==> src/rtl/iccm_boot_loader_if.sv <==
// Byte-stream and ICCM-write bundle for the ICCM boot loader.
// The loader side uses the master modport; the UART/ICCM side uses the slave modport.
interface iccm_boot_loader_if #(
  parameter int unsigned DataWidth = 32,
  parameter int unsigned AddrWidth = 15
);
  logic                 i_rx_valid;
  logic [7:0]           i_rx_byte;
  logic                 o_rx_ready;
  logic [AddrWidth-1:0] o_iccm_addr;
  logic                 o_iccm_write;
  logic [DataWidth-1:0] o_iccm_wdata;
  logic                 o_load_busy;
  logic                 o_load_done;
  logic                 o_overflow;

  modport master (
    input  i_rx_valid, i_rx_byte,
    output o_rx_ready, o_iccm_addr, o_iccm_write, o_iccm_wdata,
    output o_load_busy, o_load_done, o_overflow
  );

  modport slave (
    output i_rx_valid, i_rx_byte,
    input  o_rx_ready, o_iccm_addr, o_iccm_write, o_iccm_wdata,
    input  o_load_busy, o_load_done, o_overflow
  );
endinterface

==> src/rtl/iccm_boot_loader.sv <==
// ICCM boot loader: assembles little-endian words from UART bytes, writes them to
// consecutive ICCM word addresses from 0, and holds the core until EndWord arrives
// or memory fills.
// Optional running checksum of written words: define ICCM_LOADER_CHECKSUM_EN.
module iccm_boot_loader #(
  parameter int unsigned          DataWidth = 32,
  parameter int unsigned          AddrWidth = 15,
  parameter logic [DataWidth-1:0] EndWord   = 32'h0000_0FFF
) (
  input logic                brq_clk,
  input logic                brq_rst,
  iccm_boot_loader_if.master bus
`ifdef ICCM_LOADER_CHECKSUM_EN
  ,
  output logic [DataWidth-1:0] o_checksum
`endif
);

  typedef enum logic [1:0] {StCollect, StWrite, StDone} state_e;

  localparam logic [AddrWidth-1:0] LastAddr = '1;

  state_e               state_q, state_d;
  logic [1:0]           cnt_q, cnt_d;
  logic [DataWidth-1:0] asm_q, asm_d;
  logic [AddrWidth-1:0] addr_q, addr_d;           // next address to write
  logic [AddrWidth-1:0] iccm_addr_q, iccm_addr_d; // address shown on the port
  logic [DataWidth-1:0] wdata_q, wdata_d;
  logic                 ovf_q, ovf_d;

  // Next-state logic: byte assembly, marker detection, address advance.
  always_comb begin
    state_d     = state_q;
    cnt_d       = cnt_q;
    asm_d       = asm_q;
    addr_d      = addr_q;
    iccm_addr_d = iccm_addr_q;
    wdata_d     = wdata_q;
    ovf_d       = ovf_q;
    unique case (state_q)
      StCollect: begin
        if (bus.i_rx_valid) begin
          asm_d[{cnt_q, 3'b000} +: 8] = bus.i_rx_byte;
          cnt_d = cnt_q + 2'd1;
          if (cnt_q == 2'd3) begin
            if (asm_d == EndWord) begin
              state_d = StDone;
            end else begin
              wdata_d     = asm_d;
              iccm_addr_d = addr_q;
              state_d     = StWrite;
            end
          end
        end
      end
      StWrite: begin
        // Bytes arriving here are dropped; the address never wraps.
        if (addr_q == LastAddr) begin
          ovf_d   = 1'b1;
          state_d = StDone;
        end else begin
          addr_d  = addr_q + AddrWidth'(1);
          cnt_d   = 2'd0;
          state_d = StCollect;
        end
      end
      StDone: begin
        state_d = StDone;
      end
      default: begin
        state_d = StCollect;
      end
    endcase
  end

  // State registers, cleared asynchronously.
  always_ff @(posedge brq_clk or posedge brq_rst) begin
    if (brq_rst) begin
      state_q     <= StCollect;
      cnt_q       <= 2'd0;
      asm_q       <= '0;
      addr_q      <= '0;
      iccm_addr_q <= '0;
      wdata_q     <= '0;
      ovf_q       <= 1'b0;
    end else begin
      state_q     <= state_d;
      cnt_q       <= cnt_d;
      asm_q       <= asm_d;
      addr_q      <= addr_d;
      iccm_addr_q <= iccm_addr_d;
      wdata_q     <= wdata_d;
      ovf_q       <= ovf_d;
    end
  end

  assign bus.o_rx_ready   = (state_q == StCollect);
  assign bus.o_iccm_write = (state_q == StWrite);
  assign bus.o_iccm_addr  = iccm_addr_q;
  assign bus.o_iccm_wdata = wdata_q;
  assign bus.o_load_busy  = (state_q != StDone);
  assign bus.o_load_done  = (state_q == StDone);
  assign bus.o_overflow   = ovf_q;

`ifdef ICCM_LOADER_CHECKSUM_EN
  logic [DataWidth-1:0] checksum_q, checksum_d;

  // Accumulate each word as it is written; frozen once loading ends.
  always_comb begin
    checksum_d = checksum_q;
    if (state_q == StWrite) begin
      checksum_d = checksum_q + wdata_q;
    end
  end

  // Checksum register.
  always_ff @(posedge brq_clk or posedge brq_rst) begin
    if (brq_rst) begin
      checksum_q <= '0;
    end else begin
      checksum_q <= checksum_d;
    end
  end

  assign o_checksum = checksum_q;
`endif

endmodule

==> src/flat_wrapper.sv <==
// flat-port wrapper written by rule: the top's interface ports become plain ports
module iccm_boot_loader_flat 
#(
  parameter int unsigned          DataWidth = 32,
  parameter int unsigned          AddrWidth = 15,
  parameter logic [DataWidth-1:0] EndWord   = 32'h0000_0FFF
)
  (brq_clk, brq_rst, bus_i_rx_valid, bus_i_rx_byte, bus_o_rx_ready, bus_o_iccm_addr, bus_o_iccm_write, bus_o_iccm_wdata, bus_o_load_busy, bus_o_load_done, bus_o_overflow);
  iccm_boot_loader_if #(.DataWidth(DataWidth), .AddrWidth(AddrWidth)) bus_i ();
  input logic brq_clk;
  input logic brq_rst;
  input wire logic [$bits(bus_i.i_rx_valid)-1:0] bus_i_rx_valid;
  input wire logic [$bits(bus_i.i_rx_byte)-1:0] bus_i_rx_byte;
  output wire logic [$bits(bus_i.o_rx_ready)-1:0] bus_o_rx_ready;
  output wire logic [$bits(bus_i.o_iccm_addr)-1:0] bus_o_iccm_addr;
  output wire logic [$bits(bus_i.o_iccm_write)-1:0] bus_o_iccm_write;
  output wire logic [$bits(bus_i.o_iccm_wdata)-1:0] bus_o_iccm_wdata;
  output wire logic [$bits(bus_i.o_load_busy)-1:0] bus_o_load_busy;
  output wire logic [$bits(bus_i.o_load_done)-1:0] bus_o_load_done;
  output wire logic [$bits(bus_i.o_overflow)-1:0] bus_o_overflow;
  assign bus_i.i_rx_valid = bus_i_rx_valid;
  assign bus_i.i_rx_byte = bus_i_rx_byte;
  assign bus_o_rx_ready = bus_i.o_rx_ready;
  assign bus_o_iccm_addr = bus_i.o_iccm_addr;
  assign bus_o_iccm_write = bus_i.o_iccm_write;
  assign bus_o_iccm_wdata = bus_i.o_iccm_wdata;
  assign bus_o_load_busy = bus_i.o_load_busy;
  assign bus_o_load_done = bus_i.o_load_done;
  assign bus_o_overflow = bus_i.o_overflow;
  iccm_boot_loader #(.DataWidth(DataWidth), .AddrWidth(AddrWidth), .EndWord(EndWord)) u_core (.brq_clk(brq_clk), .brq_rst(brq_rst), .bus(bus_i));
endmodule
==> config.mk <==
export PLATFORM = ihp-sg13g2
export DESIGN_NAME = iccm_boot_loader_flat
export DESIGN_NICKNAME = d
export VERILOG_FILES = /design/src/rtl/iccm_boot_loader_if.sv /design/src/rtl/iccm_boot_loader.sv /design/src/flat_wrapper.sv
export SDC_FILE = /design/constraint.sdc
export NUM_CORES = 1
export LEC_CHECK = 0
export ABC_AREA = 1
export BUFFER_PORTS_ARGS = -buffer_cell sg13g2_buf_1
export CAP_MARGIN = 15
export CORE_ASPECT_RATIO = 0.8
export CORE_MARGIN = 25
export CORE_UTILIZATION = 35
export DETAILED_ROUTE_END_ITERATION = 10
export PLACE_DENSITY_LB_ADDON = 0.1
export SYNTH_ARGS = -nofsm -noshare
export SYNTH_HDL_FRONTEND = slang
export SYNTH_SLANG_ARGS = --single-unit
==> constraint.sdc <==
create_clock -name brq_clk -period 3.35 [get_ports brq_clk]
set_clock_uncertainty 0.2 [all_clocks]
set_input_delay 0.8375 -clock brq_clk [delete_from_list [all_inputs] [get_ports brq_clk]]
set_output_delay 0.8375 -clock brq_clk [all_outputs]
set_load 0.005 [all_outputs]
Yosys cells after proc, flatten, opt, wreduce, memory -nomap -nowiden
Cells that the tools add are included.
- word-level logic and storage cells: 40
- register bits: 99
- output and inout port bits: 52
- input bits: 11
- eq/ne operators: 9
- bitwise logic cells: 2
- shift-type cells: 2
- reduce and logical (&&, ||, !) cells: 8
- add/subtract/negate cells: 3
- muxes and demuxes: 9
- operators with widths (operator ; count):
    $bwmux W32 ; 1
    $eq A32 B12 Y1 const B ; 1
    $shift A8 B7 Y32 const A ; 1
    $shiftx A8 B7 Y32 ; 1
    $add A15 B1 Y15 const B ; 1
    $eq A15 B15 Y1 const B ; 1
    $mux W2 ; 6
    $reduce_and A2 Y1 ; 4
    $neg A5 Y7 ; 1
    $ne A2 B2 Y1 const B ; 3
    $pmux W2 S3 ; 1
    $eq A2 B2 Y1 const B ; 2
    $pmux W2 S2 ; 1
    $reduce_and A4 Y1 ; 1
    $reduce_and A3 Y1 ; 1
    $add A2 B1 Y2 const B ; 1
    $eq A2 B1 Y1 const B ; 1
    $logic_not A2 Y1 ; 1
    $ne A2 B1 Y1 const B ; 1
    $not A1 Y1 ; 2
    $reduce_bool A2 Y1 ; 1

Depth between registers and ports, before layout
Gate-level depths: netlist of the first run.
- word-level depth: 8
- gate-level depth with buffers: 12

Least setup slack after synthesis of the first run
Ideal clock, no wire load.
- path type: input -> register
- start point: in bus_i_rx_byte[1]
- end point: reg u_core.iccm_addr_q[0] (netlist: u_core.bus.o_iccm_addr[0])
- data arrival time: 1.784 ns
- setup time: 0.128 ns
- stages on the path: 11
- path slack: 1.238 ns
- data required time: 3.022 ns
- path buffers: 2
- cell sequence: inv_1 nor2_1 a21oi_1 nand4_1 nor4_1 nand3_1 nand2_2 buf_4 buf_2 nand2_1 o21ai_1
- longest elaborated chain between the ends: 5
- RTL lines (element ; RTL line ; text):
    start: declaration ; flat_wrapper.sv:13 ; input wire logic [$bits(bus_i.i_rx_byte)-1:0] bus_i_rx_byte;
    $shiftx A8 B7 Y32 ; iccm_boot_loader.sv:43 ; asm_d[{cnt_q, 3'b000} +: 8] = bus.i_rx_byte;
    $bwmux W32 ; iccm_boot_loader.sv:43 ;
    $eq A32 B12 Y1 ; iccm_boot_loader.sv:46 ; if (asm_d == EndWord) begin
    $not A1 Y1 (no line) ; n/a ;
    $reduce_and A4 Y1 (no line) ; n/a ;
    end signal: assignment ; iccm_boot_loader.sv:91 ; iccm_addr_q <= iccm_addr_d;
    end: declaration ; iccm_boot_loader.sv:27 ; logic [AddrWidth-1:0] iccm_addr_q, iccm_addr_d;
Every way passes these cells.
A chain may end at the register's enable or synchronous reset.

Worst setup path in the final report of the first run
- start point: in bus_i_rx_byte[6]
- end point: reg u_core.iccm_addr_q[3] (netlist: u_core.bus.o_iccm_addr[3])
The elaborated chain is that of the path after synthesis.

==> results.md, run 1 <==
- Most common cell after layout, fill and taps aside: buf_1
- Die span in x: 220 µm
- Post-CTS sizing: 0
- Storage cell area: 4850 µm²
- Worst-Margin Slew: 0.2595 ns
- Synth warn: 1
- RR Endpoint: u_core.bus.o_iccm_addr[3]
- Comb power frac: 20.9%
- DRT Pass-1 Iters: 4
- TritonCTS Buffers: 17
- Post-Syn Area: 8092 µm²
- CP Capture Type: register
- Final GP Congestion: 0.4858
- Routed Metal3 length: 7.640 mm
- Max-fanout violation count: 1
- Violated checks: max-fanout violations
- Min-Delay Endpoint: u_core.bus.o_overflow
- Initial antenna violation count: 0
- GRT overflow: 0
- Initial Util: 36.10%
- Reg-to-reg setup timing slack: 0.94 ns
- Filler instances: 1,421
- Post-route ant nets: 0
- Min Tclk post-route: 2.522 ns
- Max clock buf depth: 2
- Distinct cell type count after synthesis: 25
- DP HPWL: 12.40 mm
- Worst Hold Class: reg2reg
- Launching point of the worst reg2reg path: u_core.cnt_q[1]
- Drt total wl: 15.61 mm
- CTS clk-pin slew, worst paths: 0.03 ns
- Reg power frac: 53.8%
- Core Area: 22,420 µm²
- Die ar.: 40,920 µm²
- Setup TNS: 0 ns
- Top Metal Used: Metal4
- Crit Path Class: in2reg
- Number of port buffers: 62
- Pwr Density: 452.5 nW/µm²
- Nets@finish: 599
- Worst skew pair latency: 0.30 ns
- Fmax: 0.3965 GHz
- Clock power frac: 25.3%
- Switching Power: 1.073 mW
- CP arrival: 2.48 ns
- GRT Total Usage: 5.318%
- Final Hold Viols: 0
- Final slew viol count: 0
- VDD IR max: 0.007032 V
- RSZ-0062 raised after global routing: no
- Required @ worst endpoint: 3.31 ns
- Final setup fails: 0
- Total Power: 4.310 mW
- Via count: 3,456
- Max-cap check violation count: 0
- Placement Rows: 35
- Residual DRC: 0
- Sequential element share of the synthesized area: 59.93%
- R2R depth: 12
- Internal Power: 3.237 mW
- Die height: 186 µm
- CTS tree: done
- Max_slew headroom: 89.65%
- Drt first-iter violations: 112
- Ant diodes: 0
- Hold depth: 1
- Root Driver: buf_8
- Syn Area/Cell: 16.93 µm²
- Share of layout cells above drive strength 1: 5.676%
- Synth Register Bits: 99
- Pin count of the biggest net entering global routing: 17
- Vias per cell: 5.770
- Gate Count Post-Synth: 478
- Vias in the first global route: 3,767
- Syn-to-layout area delta: 17.71%
- Worst hold start: u_core.bus.o_overflow
- I/O Pins: 63
- Crit start category: input port
- Worst Path Max Fanout: 8
- Leak Pwr: 845.3 nW
- Syn Nets: 489
- DR WL Metal4: 52 µm
- Outcome: finished, violations left
- First-pass GRT wire length: 24.67 mm
- Sw frac: 24.90%
- Tap cells: 0
- Post-CTS Setup Inserts: 0
- Routed len/inst: 26.05 µm
- H-Tree Depth: 4
- # clock sinks: 99
- DRT Metal2 WL: 7.914 mm
- Area of the multi-input gates: 2742 µm²
- Period utilisation layout: 75.28%
- Commonest non-fill, non-tap cells in the layout: 108 x buf_1, 99 x dfrbpq_1, 76 x o21ai_1, 76 x nand2_1, 64 x inv_1
- Hold Buf Count CTS: 0
[worst max-delay path, stage by stage]
cell,delay [ns]
buf_1,0.13
nand2_1,0.09
o21ai_1,0.10
nand4_1,0.22
nor4_1,0.21
nand3_1,0.18
nand2_2,0.08
buf_1,0.17
buf_2,0.16
buf_1,0.17
nand2_1,0.09
o21ai_1,0.05
[sequential cells by signal, summed over array words and instances (netlist names)]
register                 count
u_core.addr_q               15
u_core.asm_q                32
u_core.bus.o_iccm_addr      15
u_core.bus.o_iccm_wdata     32
u_core.bus.o_overflow        1
u_core.cnt_q                 2
u_core.state_q               2
[metrics by stage]
stage	utilization [%]	hold WS [ns]	std cells	cell area, µm²	setup slack [ns]
3_3_place_gp	38.83	0.07480	569	8705	0.5997
3_5_place_dp	38.83	0.07590	569	8705	0.5020
2_1_floorplan	-	0.06690	478	8092	0.3996
6_report	42.49	0.07868	599	9526	0.8282
5_1_grt	42.49	0.1006	599	9526	0.6255
4_1_cts	42.49	0.08407	599	9526	0.7955
[Yosys cell counts]
cell	number	area (µm²)
dfrbpq_1	99	4850
nand2_1	76	551.6
o21ai_1	76	689.5
inv_1	51	277.6
nor2_1	47	341.1
a21oi_1	43	390.1
xnor2_1	13	188.7
buf_1	10	72.58
nand2b_1	10	90.72
buf_2	9	81.65
nand4_1	8	87.09
mux2_1	7	127.0
nand3_1	7	63.50
nand2_2	6	65.32
nor3_2	3	48.99
nor4_1	3	32.66
buf_8	2	47.17
and2_1	1	9.072
buf_4	1	14.52
inv_2	1	7.258
nand2b_2	1	14.52
nand3b_1	1	12.70
nor2_2	1	10.89
nor2b_1	1	9.072
nor3_1	1	9.072
[per-layer routing]
| metal | up-vias | GRT usage, % |
|---|---|---|
| Metal4 | 0 | 0 |
| Metal2 | 1571 | 11.80 |
| Metal5 | - | 0 |
| Metal1 | 1869 | - |
| Metal3 | 16 | 9.665 |
[how the worst max path moves through the flow]
| stage | slack [ns] | startpoint | end | cells past startpoint |
|---|---|---|---|---|
| finish | 0.83 | bus_i_rx_byte[6] | u_core.bus.o_iccm_addr[3] | 12 |
| global route | 0.63 | u_core.cnt_q[1] | u_core.bus.o_iccm_addr[4] | 12 |
| CTS | 0.80 | bus_i_rx_byte[6] | u_core.bus.o_iccm_addr[3] | 12 |
| detailed placement | 0.50 | bus_i_rx_byte[6] | u_core.bus.o_iccm_addr[3] | 12 |
| global placement | 0.60 | bus_i_rx_byte[6] | u_core.bus.o_iccm_addr[2] | 12 |
| floorplan | 0.40 | brq_rst | u_core.addr_q[0] | 1 |
[power by group through the flow]
| stage | registers (mW) | logic [mW] | clock network [mW] |
|---|---|---|---|
| 2_1_floorplan | 2.32 | 0.569 | 0 |
| 3_3_place_gp | 2.34 | 0.917 | 0 |
| 3_5_place_dp | 2.34 | 0.923 | 0 |
| 4_1_cts | 2.33 | 0.927 | 1.11 |
| 5_1_grt | 2.36 | 1.04 | 1.16 |
| 6_report | 2.32 | 0.900 | 1.09 |
[area by class of cell]
class,count,share of cell area [%]
Sequential cell,99,50.91
Multi-Input combinational cell,305,28.78
Timing Repair Buffer,113,8.705
Clock buffer,17,7.867
Inverter,52,2.990
Clock inverter,13,0.7429
[cells by family after synthesis]
| group | synth area share [%] |
|---|---|
| compound gates | 13.34 |
| xor+xnor | 2.332 |
| buf+inv | 6.188 |
| flops | 59.93 |
| mux | 1.570 |
| simple gates | 16.64 |
No activity file was read; power rests on OpenSTA's default activity.
==> run 2: changes to the inputs <==
clock period = 2.3 ns   (was 3.35 ns; I/O delays follow)
==> results.md, run 2 (synthesis gave the netlist of run 1 again) <==
- Outcome: finished, violations left
- Violated checks: max-fanout violations
- Worst skew pair latency: 0.30 ns (about the same)
- Core Area: 22,420 µm² (unchanged)
- Internal Power: 4.875 mW (+51%)
- CTS tree: done
- DRT Pass-1 Iters: 5 (+1)
- Number of port buffers: 62 (unchanged)
- GRT overflow: 0 (unchanged)
- Min Tclk post-route: 2.104 ns
- Ant diodes: 0 (unchanged)
- CP arrival: 2.08 ns (-0.40 ns)
- First-pass GRT wire length: 25.29 mm (+2.5%)
- Final slew viol count: 0 (unchanged)
- CTS clk-pin slew, worst paths: 0.03 ns (about the same)
- Worst Hold Class: reg2reg
- Slowest CP cell: dfrbpq_1
- TritonCTS Buffers: 17 (unchanged)
- Initial Util: 36.10% (unchanged)
- Reg power frac: 52.2% (-1.6 points)
- Syn-to-layout area delta: 24.44%
- Commonest non-fill, non-tap cells in the layout: 130 x buf_1, 99 x dfrbpq_1, 76 x o21ai_1, 76 x nand2_1, 63 x inv_1
- Pwr Density: 643.4 nW/µm² (+42%)
- Max-cap check violation count: 0 (unchanged)
- Tap cells: 0 (unchanged)
- Die height: 186 µm (unchanged)
- Clock power frac: 24.5% (-0.8 points)
- DP HPWL: 12.76 mm (+2.9%)
- Max-fanout violation count: 1 (unchanged)
- Vias per cell: 5.597 (-3.0%)
- Pin count of the biggest net entering global routing: 17 (unchanged)
- Worst-Margin Slew: 0.3050 ns (+0.04549 ns)
- Vias in the first global route: 3,843 (+2.0%)
- R2R depth: 12 (unchanged)
- Reg-to-reg setup timing slack: 0.20 ns (-0.74 ns)
- Required @ worst endpoint: 2.28 ns (-1.03 ns)
- Leak Pwr: 824.3 nW (-2.5%)
- Initial antenna violation count: 0 (unchanged)
- Residual DRC: 0 (unchanged)
- Min-Delay Endpoint: u_core.bus.o_iccm_wdata[5]
- Fmax: 0.4753 GHz
- Cell chain of the critical path: nand2_2 -> buf_1 -> o21ai_1 -> nand4_1 -> nor4_2 -> nand3_1 -> nand2_2 -> buf_4 -> buf_8 -> buf_2 -> nand2_1 -> o21ai_1
- Final setup fails: 0 (unchanged)
- Hold depth: 2 (+1)
- Setup TNS: 0 ns (unchanged)
- Share of layout cells above drive strength 1: 8.879% (+3.2 points)
- Comb power frac: 23.3% (+2.4 points)
- Root Driver: buf_8
- Routed len/inst: 24.96 µm (-4.2%)
- Sw frac: 24.75% (-0.15 points)
- Max_slew headroom: 87.83% (-1.8 points)
- VDD IR max: 0.01175 V (+67%)
- Launching point of the worst reg2reg path: u_core.cnt_q[1]
- I/O Pins: 63 (unchanged)
- Worst Path Max Fanout: 8 (unchanged)
- Crit path max-delay family: simple AND/OR/NAND/NOR gates
- Crit start category: register
- Period utilisation layout: 91.47%
- RR Endpoint: u_core.bus.o_iccm_wdata[20]
- Crit Path Class: reg2reg
- Drt total wl: 16.02 mm (+2.7%)
- Final GP Congestion: 0.4929 (+1.5%)
- H-Tree Depth: 4 (unchanged)
- CP bufs+invs: 4 (unchanged)
- Via count: 3,593 (+4.0%)
- GRT Total Usage: 5.466% (+0.15 points)
- Nets@finish: 642 (+7.2%)
- Switching Power: 1.603 mW (+49%)
- Die span in x: 220 µm (unchanged)
- Post-route ant nets: 0 (unchanged)
- Worst hold start: u_core.bus.o_iccm_wdata[5]
- Final instance area: 10,070 µm² (+5.7%)
- Most common cell after layout, fill and taps aside: buf_1
- CP Capture Type: register
- Placement Rows: 35 (unchanged)
- # clock sinks: 99 (unchanged)
- Drt first-iter violations: 85 (-24%)
- Max clock buf depth: 2 (unchanged)
- Final Hold Viols: 0 (unchanged)
- Die ar.: 40,920 µm² (unchanged)
- Slowest cell delay on critical path: 0.24 ns (+0.02 ns)
- Post-Place Cell Area: 9192 µm² (+5.6%)
run 2: area by class of cell:
class	count	area, µm²
repair buffers	156	1361
flip-flops and latches	99	4850
inverters	52	286.7
multi-input cells	305	2752
clock inverters	13	70.76
fillers	1381	12350
clock buffers	17	749.3
run 2: stage by stage:
| step | util [%] | std cells | total power [mW] | setup slack (ns) | hold WS [ns] |
|---|---|---|---|---|---|
| after floorplan | - | 478 | 4.199 | 0.4510 | 0.06690 |
| after global placement | 40.97 | 606 | 4.919 | 0.04854 | 0.07493 |
| after detailed placement | 41.00 | 607 | 4.935 | -0.07902 | 0.07679 |
| after CTS | 44.66 | 637 | 6.549 | 0.006243 | 0.08201 |
| after global routing | 44.92 | 642 | 6.871 | -0.007260 | 0.09963 |
| final | 44.92 | 642 | 6.479 | 0.1961 | 0.08214 |
run 2: worst max-delay path by stage:
stage,endpoint,from,cells past startpoint
2_1_floorplan,u_core.addr_q[0],brq_rst,1
3_3_place_gp,u_core.bus.o_iccm_wdata[0],bus_i_rx_byte[2],13
3_5_place_dp,u_core.bus.o_iccm_wdata[20],bus_i_rx_byte[2],14
4_1_cts,u_core.bus.o_iccm_wdata[20],u_core.cnt_q[0],13
5_1_grt,u_core.addr_q[10],u_core.addr_q[0],11
6_report,u_core.bus.o_iccm_wdata[20],u_core.cnt_q[1],12
run 2: timing repair:
action	in CTS	in global routing
setup buffers	0	5
resized for setup	0	5
hold buffers	0	0
endpoints found under the setup margin	0	31
run 2: tightest hold or removal path, delay by kind of cell, from the launching register on:
family | cells | cell delay (ns)
flip-flops | 1 | 0.17
buffers and inverters | 1 | 0.03
AO/OA/AOI/OAI | 1 | 0.05
run 2: power groups by stage:
stage,logic (mW),clock network [mW],registers [mW]
after CTS,1.54,1.62,3.39
after global routing,1.75,1.69,3.44
final,1.51,1.59,3.38
after global placement,1.52,0,3.40
after detailed placement,1.53,0,3.41
after floorplan,0.828,0,3.37
run 2: metal layers:
metal,share of wire [%],track usage [%],routed length (µm),vias to the layer above
Metal1,-,-,-,1957
Metal2,51,12.40,8142,1610
Metal3,49,9.733,7828,24
Metal4,0.30,0,48,2
Metal5,0.025,0,4,-
